## src/rtl/kernel_ctrl_pkg.sv

```systemverilog
// Shared types and sizing for the kernel bank load/read sequencer.
// Imported by the coefficient-stream interface and the controller.
package kernel_ctrl_pkg;

    typedef enum logic [1:0] {
        IDLE,
        LOAD,
        READY,
        READ
    } kctrl_state_t;

    localparam int KCTRL_WIDTH    = 16;
    localparam int KCTRL_NUM_CH   = 16;
    localparam int KCTRL_NUM_COEF = 18;
    localparam int KCTRL_ADDR_W   = 5;

endpackage

```

## src/rtl/kernel_load_ctrl_if.sv

```systemverilog
// Valid/ready coefficient stream from the loader/DMA into the controller.
// master = loader side, slave = controller side.
interface kernel_load_ctrl_if
    import kernel_ctrl_pkg::*;
#(
    parameter int WIDTH = KCTRL_WIDTH
);

    logic             coef_valid;
    logic             coef_ready;
    logic [WIDTH-1:0] coef_data;

    modport master (
        output coef_valid,
        output coef_data,
        input  coef_ready
    );

    modport slave (
        input  coef_valid,
        input  coef_data,
        output coef_ready
    );

endinterface

```

## src/rtl/kernel_load_ctrl.sv

```systemverilog
// Load/read sequencer for the 16-unit kernel register bank.
// Channel-major load with registered writes; fixed-length read sweep.
module kernel_load_ctrl
    import kernel_ctrl_pkg::*;
#(
    parameter int WIDTH    = KCTRL_WIDTH,
    parameter int NUM_CH   = KCTRL_NUM_CH,
    parameter int NUM_COEF = KCTRL_NUM_COEF,
    parameter int ADDR_W   = KCTRL_ADDR_W
) (
    input  logic              clk,
    input  logic              arst_n_in,
    input  logic              load_start,
    input  logic              read_start,
    kernel_load_ctrl_if.slave coef_if,
    output logic [ADDR_W-1:0] kernel_write_addr,
    output logic [NUM_CH-1:0] kernel_we,
    output logic [WIDTH-1:0]  kernel_din,
    output logic [ADDR_W-1:0] kernel_read_addr,
    output logic              kernel_re,
    output logic              read_last,
    output logic              loaded,
    output logic              busy
);

    localparam int CH_W = (NUM_CH > 1) ? $clog2(NUM_CH) : 1;

    localparam logic [CH_W-1:0]   CH_LAST   = CH_W'(NUM_CH - 1);
    localparam logic [ADDR_W-1:0] COEF_LAST = ADDR_W'(NUM_COEF - 1);

    kctrl_state_t      state_q;
    logic [CH_W-1:0]   ch_cnt_q;
    logic [ADDR_W-1:0] coef_cnt_q;
    logic [NUM_CH-1:0] we_q;
    logic [ADDR_W-1:0] waddr_q;
    logic [WIDTH-1:0]  din_q;
    logic [ADDR_W-1:0] raddr_q;
    logic              re_q;
    logic              last_q;
    logic              loaded_q;

    logic              accept;
    logic [ADDR_W-1:0] raddr_d;

    assign coef_if.coef_ready = (state_q == LOAD);
    assign accept  = coef_if.coef_valid && coef_if.coef_ready;
    assign raddr_d = raddr_q + ADDR_W'(1);

    always_ff @(posedge clk or negedge arst_n_in) begin
        if (!arst_n_in) begin
            state_q    <= IDLE;
            ch_cnt_q   <= '0;
            coef_cnt_q <= '0;
            we_q       <= '0;
            waddr_q    <= '0;
            din_q      <= '0;
            raddr_q    <= '0;
            re_q       <= 1'b0;
            last_q     <= 1'b0;
            loaded_q   <= 1'b0;
        end else begin
            // Write and read strobes are single-cycle pulses.
            we_q   <= '0;
            re_q   <= 1'b0;
            last_q <= 1'b0;
            unique case (state_q)
                IDLE: begin
                    if (load_start) begin
                        state_q    <= LOAD;
                        ch_cnt_q   <= '0;
                        coef_cnt_q <= '0;
                    end
                end
                LOAD: begin
                    if (accept) begin
                        we_q    <= NUM_CH'(1) << ch_cnt_q;
                        waddr_q <= coef_cnt_q;
                        din_q   <= coef_if.coef_data;
                        if (coef_cnt_q == COEF_LAST) begin
                            coef_cnt_q <= '0;
                            if (ch_cnt_q == CH_LAST) begin
                                ch_cnt_q <= '0;
                                state_q  <= READY;
                                loaded_q <= 1'b1;
                            end else begin
                                ch_cnt_q <= ch_cnt_q + CH_W'(1);
                            end
                        end else begin
                            coef_cnt_q <= coef_cnt_q + ADDR_W'(1);
                        end
                    end
                end
                READY: begin
                    // Reload wins over a simultaneous read request.
                    if (load_start) begin
                        state_q    <= LOAD;
                        loaded_q   <= 1'b0;
                        ch_cnt_q   <= '0;
                        coef_cnt_q <= '0;
                    end else if (read_start) begin
                        state_q <= READ;
                        re_q    <= 1'b1;
                        raddr_q <= '0;
                        last_q  <= (NUM_COEF == 1);
                    end
                end
                READ: begin
                    if (raddr_q == COEF_LAST) begin
                        state_q <= READY;
                    end else begin
                        re_q    <= 1'b1;
                        raddr_q <= raddr_d;
                        last_q  <= (raddr_d == COEF_LAST);
                    end
                end
                default: state_q <= IDLE;
            endcase
        end
    end

    assign kernel_we         = we_q;
    assign kernel_write_addr = waddr_q;
    assign kernel_din        = din_q;
    assign kernel_read_addr  = raddr_q;
    assign kernel_re         = re_q;
    assign read_last         = last_q;
    assign loaded            = loaded_q;
    assign busy              = (state_q == LOAD) || (state_q == READ);

endmodule

```

## src/flat_wrapper.sv

```systemverilog
// flat-port wrapper written by rule: the top's interface ports become plain ports
module kernel_load_ctrl_flat import kernel_ctrl_pkg::*;
#(
    parameter int WIDTH    = KCTRL_WIDTH,
    parameter int NUM_CH   = KCTRL_NUM_CH,
    parameter int NUM_COEF = KCTRL_NUM_COEF,
    parameter int ADDR_W   = KCTRL_ADDR_W
)
  (clk, arst_n_in, load_start, read_start, kernel_write_addr, kernel_we, kernel_din, kernel_read_addr, kernel_re, read_last, loaded, busy, coef_if_coef_valid, coef_if_coef_data, coef_if_coef_ready);
  kernel_load_ctrl_if #(.WIDTH(WIDTH)) coef_if_i ();
  input  logic clk;
  input  logic arst_n_in;
  input  logic load_start;
  input  logic read_start;
  output logic [ADDR_W-1:0] kernel_write_addr;
  output logic [NUM_CH-1:0] kernel_we;
  output logic [WIDTH-1:0] kernel_din;
  output logic [ADDR_W-1:0] kernel_read_addr;
  output logic kernel_re;
  output logic read_last;
  output logic loaded;
  output logic busy;
  input wire logic [$bits(coef_if_i.coef_valid)-1:0] coef_if_coef_valid;
  input wire logic [$bits(coef_if_i.coef_data)-1:0] coef_if_coef_data;
  output wire logic [$bits(coef_if_i.coef_ready)-1:0] coef_if_coef_ready;
  assign coef_if_i.coef_valid = coef_if_coef_valid;
  assign coef_if_i.coef_data = coef_if_coef_data;
  assign coef_if_coef_ready = coef_if_i.coef_ready;
  kernel_load_ctrl #(.WIDTH(WIDTH), .NUM_CH(NUM_CH), .NUM_COEF(NUM_COEF), .ADDR_W(ADDR_W)) u_core (.clk(clk), .arst_n_in(arst_n_in), .load_start(load_start), .read_start(read_start), .coef_if(coef_if_i), .kernel_write_addr(kernel_write_addr), .kernel_we(kernel_we), .kernel_din(kernel_din), .kernel_read_addr(kernel_read_addr), .kernel_re(kernel_re), .read_last(read_last), .loaded(loaded), .busy(busy));
endmodule
```

## config.mk

```make
export PLATFORM = asap7
export DESIGN_NAME = kernel_load_ctrl_flat
export DESIGN_NICKNAME = d
export VERILOG_FILES = /design/src/rtl/kernel_ctrl_pkg.sv /design/src/rtl/kernel_load_ctrl_if.sv /design/src/rtl/kernel_load_ctrl.sv /design/src/flat_wrapper.sv
export SDC_FILE = /design/constraint.sdc
export NUM_CORES = 1
export LEC_CHECK = 0
export BUFFER_PORTS_ARGS = -buffer_cell BUFx2_ASAP7_75t_R
export CORE_UTILIZATION = 45
export CORNER = TC
export DETAILED_ROUTE_END_ITERATION = 10
export GPL_TIMING_DRIVEN = 0
export HOLD_SLACK_MARGIN = 12.0
export PLACE_DENSITY = 0.69
export SLEW_MARGIN = 20
export SYNTH_ARGS = -nofsm -noshare
export SYNTH_HDL_FRONTEND = slang
export SYNTH_SLANG_ARGS = --single-unit
```

## constraint.sdc

```tcl
# times in ps, capacitances in fF
create_clock -name clk -period 560 [get_ports clk]
set_clock_uncertainty 15 [all_clocks]
set_input_delay 28 -clock clk [delete_from_list [all_inputs] [get_ports clk]]
set_output_delay 28 -clock clk [all_outputs]
set_load 2 [all_outputs]
```

==> flow_metrics.env <==
export IMPL_diodes=0
export IMPL_worst_setup_path_type="flip-flop to flip-flop"
export IMPL_grt_usage=0.07593
export IMPL_synth_cells=267
export IMPL_hold_class="input pin to async pin"
export IMPL_wl_per_cell_um=1.461
export IMPL_r2r_cells=5
export IMPL_fin_cells=518
export IMPL_cp_cell_sequence="INVx1 -> OR5x1 -> OR4x2 -> AOI21x1 -> BUFx2"
export IMPL_crit_family="simple AND/OR/NAND/NOR gates"
export IMPL_grt_max_degree=57
export IMPL_period_share=0.4926
export IMPL_route_detailed_drc=0
export IMPL_root_buffer="BUFx2"
export IMPL_wl_um=757
export IMPL_cts_resized=0
export IMPL_yosysSeqAreaShare=0.5476
export IMPL_overflow=0
export IMPL_cp_arrival_ps=307
export IMPL_grt_use_m4=0.02615
export IMPL_finalMaxSlewViolations=0
export IMPL_synth_cell_types=33
export IMPL_gr_usage_m3=0.1609
export IMPL_cts_buffers=5
export IMPL_start_util=0.4573
export IMPL_setup_viol=0
export IMPL_max_stage_delay_ps=86
export IMPL_cts_max_level=2
export IMPL_clk_pin_slew_worst_paths_ps=48
export IMPL_gp_congestion=0.5376
export IMPL_reg2reg_to="u_core.state_q[1]"
export IMPL_synthSimpleGateAreaFrac=0.2193
export IMPL_cp_num_buf_inv=2
export IMPL_leakage_nw=38.83
export IMPL_vias_per_cell=5.674
export IMPL_drt_first_pass_iters=4
export IMPL_synth_comb_area_leader="simple AND/OR/NAND/NOR gates"
export IMPL_die_x_um=11.28
export IMPL_postCtsHoldBufs=43
export IMPL_outcome="finished clean"
export IMPL_timing_rr_start="u_core.coef_cnt_q[3]"
export IMPL_yosys_register_bits=56
export IMPL_dp_hpwl_um=531.9
export IMPL_fp_dieH_um=11.28
export IMPL_final_hold_violation_count=0
export IMPL_fin_crit_ps=275.9
export IMPL_cp_start_kind="flip-flop"
export IMPL_yosysWarningCount=1
export IMPL_power_density_nw_per_um2=6998
export IMPL_dp_cells=457
export IMPL_synthesis_area_um2=38.77
export IMPL_syn_to_final_growth_pct=37.01
export IMPL_drtIter0Drc=71
export IMPL_worst_slack_ps=284.1
export IMPL_required_ps=591
export IMPL_busiest_layer="M3"
export IMPL_clock_latency_ps=60
export IMPL_clock_sinks=56
export IMPL_crit_path_end_kind="flip-flop"
export IMPL_rsz0062_at_grt="no"
export IMPL_cts_setup_buffers=0
export IMPL_crit_start="u_core.coef_cnt_q[3]"
export IMPL_timing_fmax_mhz=3625
export IMPL_grt_pass1_wl_mm=1.248
export IMPL_vias=2939
export IMPL_syn_avg_cell_area_um2=0.1452
export IMPL_core_rowCount=34
export IMPL_fin_tns_setup_ps=0
export IMPL_synthAdderAreaFrac=0
export IMPL_relSlewSlack=0.8074
export IMPL_total_power_uw=371.7
export IMPL_fillers=458
export IMPL_cp_depth=5
export IMPL_fin_nets=470
export IMPL_clockBufferDepth=2
export IMPL_cp_slowest_cell="DFFASRHQNx1"
export IMPL_critPathMaxFanout=5
export IMPL_synth_compound_area_frac=0.1264
export IMPL_peakVddDrop_mv=2.028
export IMPL_drive_gt1_frac=0.4489
export IMPL_cap_violations=0
export IMPL_worst_pin_slew_ps=61.63
export IMPL_rrSetupSlack_ps=284
export IMPL_ios=68
export IMPL_design_core_area_um2=84.77
export IMPL_grt_pass1_vias=2934
export IMPL_cts_tree="done"
export IMPL_dp_slack_ps=300.1
export IMPL_crit_end="u_core.state_q[1]"
export IMPL_portBuffers=67
export IMPL_synth_xor_area_frac=0
export IMPL_die_area_um2=127.3
export IMPL_ant_nets=0
export IMPL_grt_use_m2=0.1520
synthesized netlist by cell type:
master	instances	area [µm²]
INVx3	1	0.07290
AO21x1	24	2.100
BUFx6f	3	0.4374
OA211x2	1	0.1166
NOR2x1	4	0.3499
INVx2	3	0.1750
OA31x2	1	0.2187
AND3x1	8	0.6998
BUFx12f	1	0.2624
AND2x2	30	2.624
AND4x2	2	0.2333
AO32x1	2	0.2333
OR5x1	3	0.3499
AND4x1	6	0.6124
OR4x2	2	0.2333
DFFASRHQNx1	56	21.23
OAI21x1	3	0.3499
NOR2x2	1	0.1458
AOI22x1	1	0.1458
AND5x1	5	0.5832
OA21x2	8	0.8165
INVx1	56	2.449
OR4x1	4	0.4082
NAND2x1	4	0.3499
AOI21x1	7	0.8165
AO21x2	1	0.1021
AND3x2	7	0.7144
TIEHIx1	1	0.04374
NAND2x2	1	0.1458
BUFx3	3	0.2624
OR3x1	9	0.7873
OR2x2	3	0.2624
BUFx2	6	0.4374
sequential cells by signal (all words and copies together), names as in the netlist:
signal                    cells
u_core.ch_cnt_q               4
u_core.coef_cnt_q             5
u_core.kernel_din            16
u_core.kernel_re              1
u_core.kernel_read_addr       5
u_core.kernel_we             16
u_core.kernel_write_addr      5
u_core.loaded                 1
u_core.read_last              1
u_core.state_q                2
routing by layer:
layer	wire length (µm)	part of all wire	up-vias
M2	268	0.35	1582
M4	66	0.087	45
M1	-	-	1165
M7	0	0	-
M5	43	0.057	0
M6	0	0	0
M3	379	0.50	147
worst min-delay path, stage by stage:
cell,delay (ps)
BUFx2,13
BUFx2,16
BUFx2,16
BUFx2,24
BUFx16f,26
worst min-delay path by stage:
stage,startpoint,end
finish,arst_n_in,u_core.kernel_we[10]
global route,coef_if_coef_data[2],u_core.kernel_din[2]
CTS,coef_if_coef_data[0],u_core.kernel_din[0]
detailed placement,u_core.kernel_write_addr[2],u_core.kernel_write_addr[2]
global placement,u_core.kernel_write_addr[2],u_core.kernel_write_addr[2]
floorplan,arst_n_in,u_core.ch_cnt_q[0]
per-stage QoR:
step / hold WS (ps) / cell area [µm²] / util
final: 12.67 / 53.11 / 0.6266
after global routing: 11.94 / 53.11 / 0.6266
after CTS: 13.03 / 51.89 / 0.6121
after detailed placement: 45.01 / 48.04 / 0.5667
after global placement: 42.66 / 48.04 / 0.5667
after floorplan: -8.163 / 41.17 / -
final cells by class:
cell class	count	area [µm²]	share of cell area
Tap cell	68	1.983	0.03733
Timing Repair Buffer	120	9.244	0.1740
Clock inverter	1	0.07290	0.001372
Multi-Input combinational cell	137	13.40	0.2523
Buffer	13	1.400	0.02635
Sequential cell	56	21.23	0.3997
Inverter	60	2.697	0.05078
Tie cell	56	2.449	0.04612
Clock buffer	7	0.6415	0.01208
where the power goes:
group          total [mW]  switching, mW  internal, mW
combinational       0.165         0.0851        0.0804
sequential          0.151         0.0213         0.130
clock              0.0550         0.0359        0.0192
cell usage in the layout (no fill, tap or decap):
cell type and instances:
AO21x1 24, OR4x1 4, OAI21x1 3, BUFx2 130, NOR2x2 1, NAND2x1 4
AND4x1 6, OR5x1 3, BUFx3 3, INVx3 2, AND5x1 5, INVx1 56
INVx2 3, TIEHIx1 56, AO21x2 1, AOI22x1 1, AND3x1 8, AND3x2 7
AOI21x1 7, BUFx10 1, OA211x2 1, DFFASRHQNx1 56, NAND2x2 1, OR2x2 3
AND4x2 2, OR4x2 2, BUFx16f 2, AO32x1 2, BUFx6f 3, AND2x2 30
NOR2x1 4, OA31x2 1, BUFx12f 1, OR3x1 9, OA21x2 8
logic make-up (layout without fill, tap and decap cells):
group	count (synthesis)	count (layout)
other cells	1	56
compound gates	48	48
flops	56	56
simple gates	89	89
buf+inv	73	201
(Power assumes the default switching activity.)
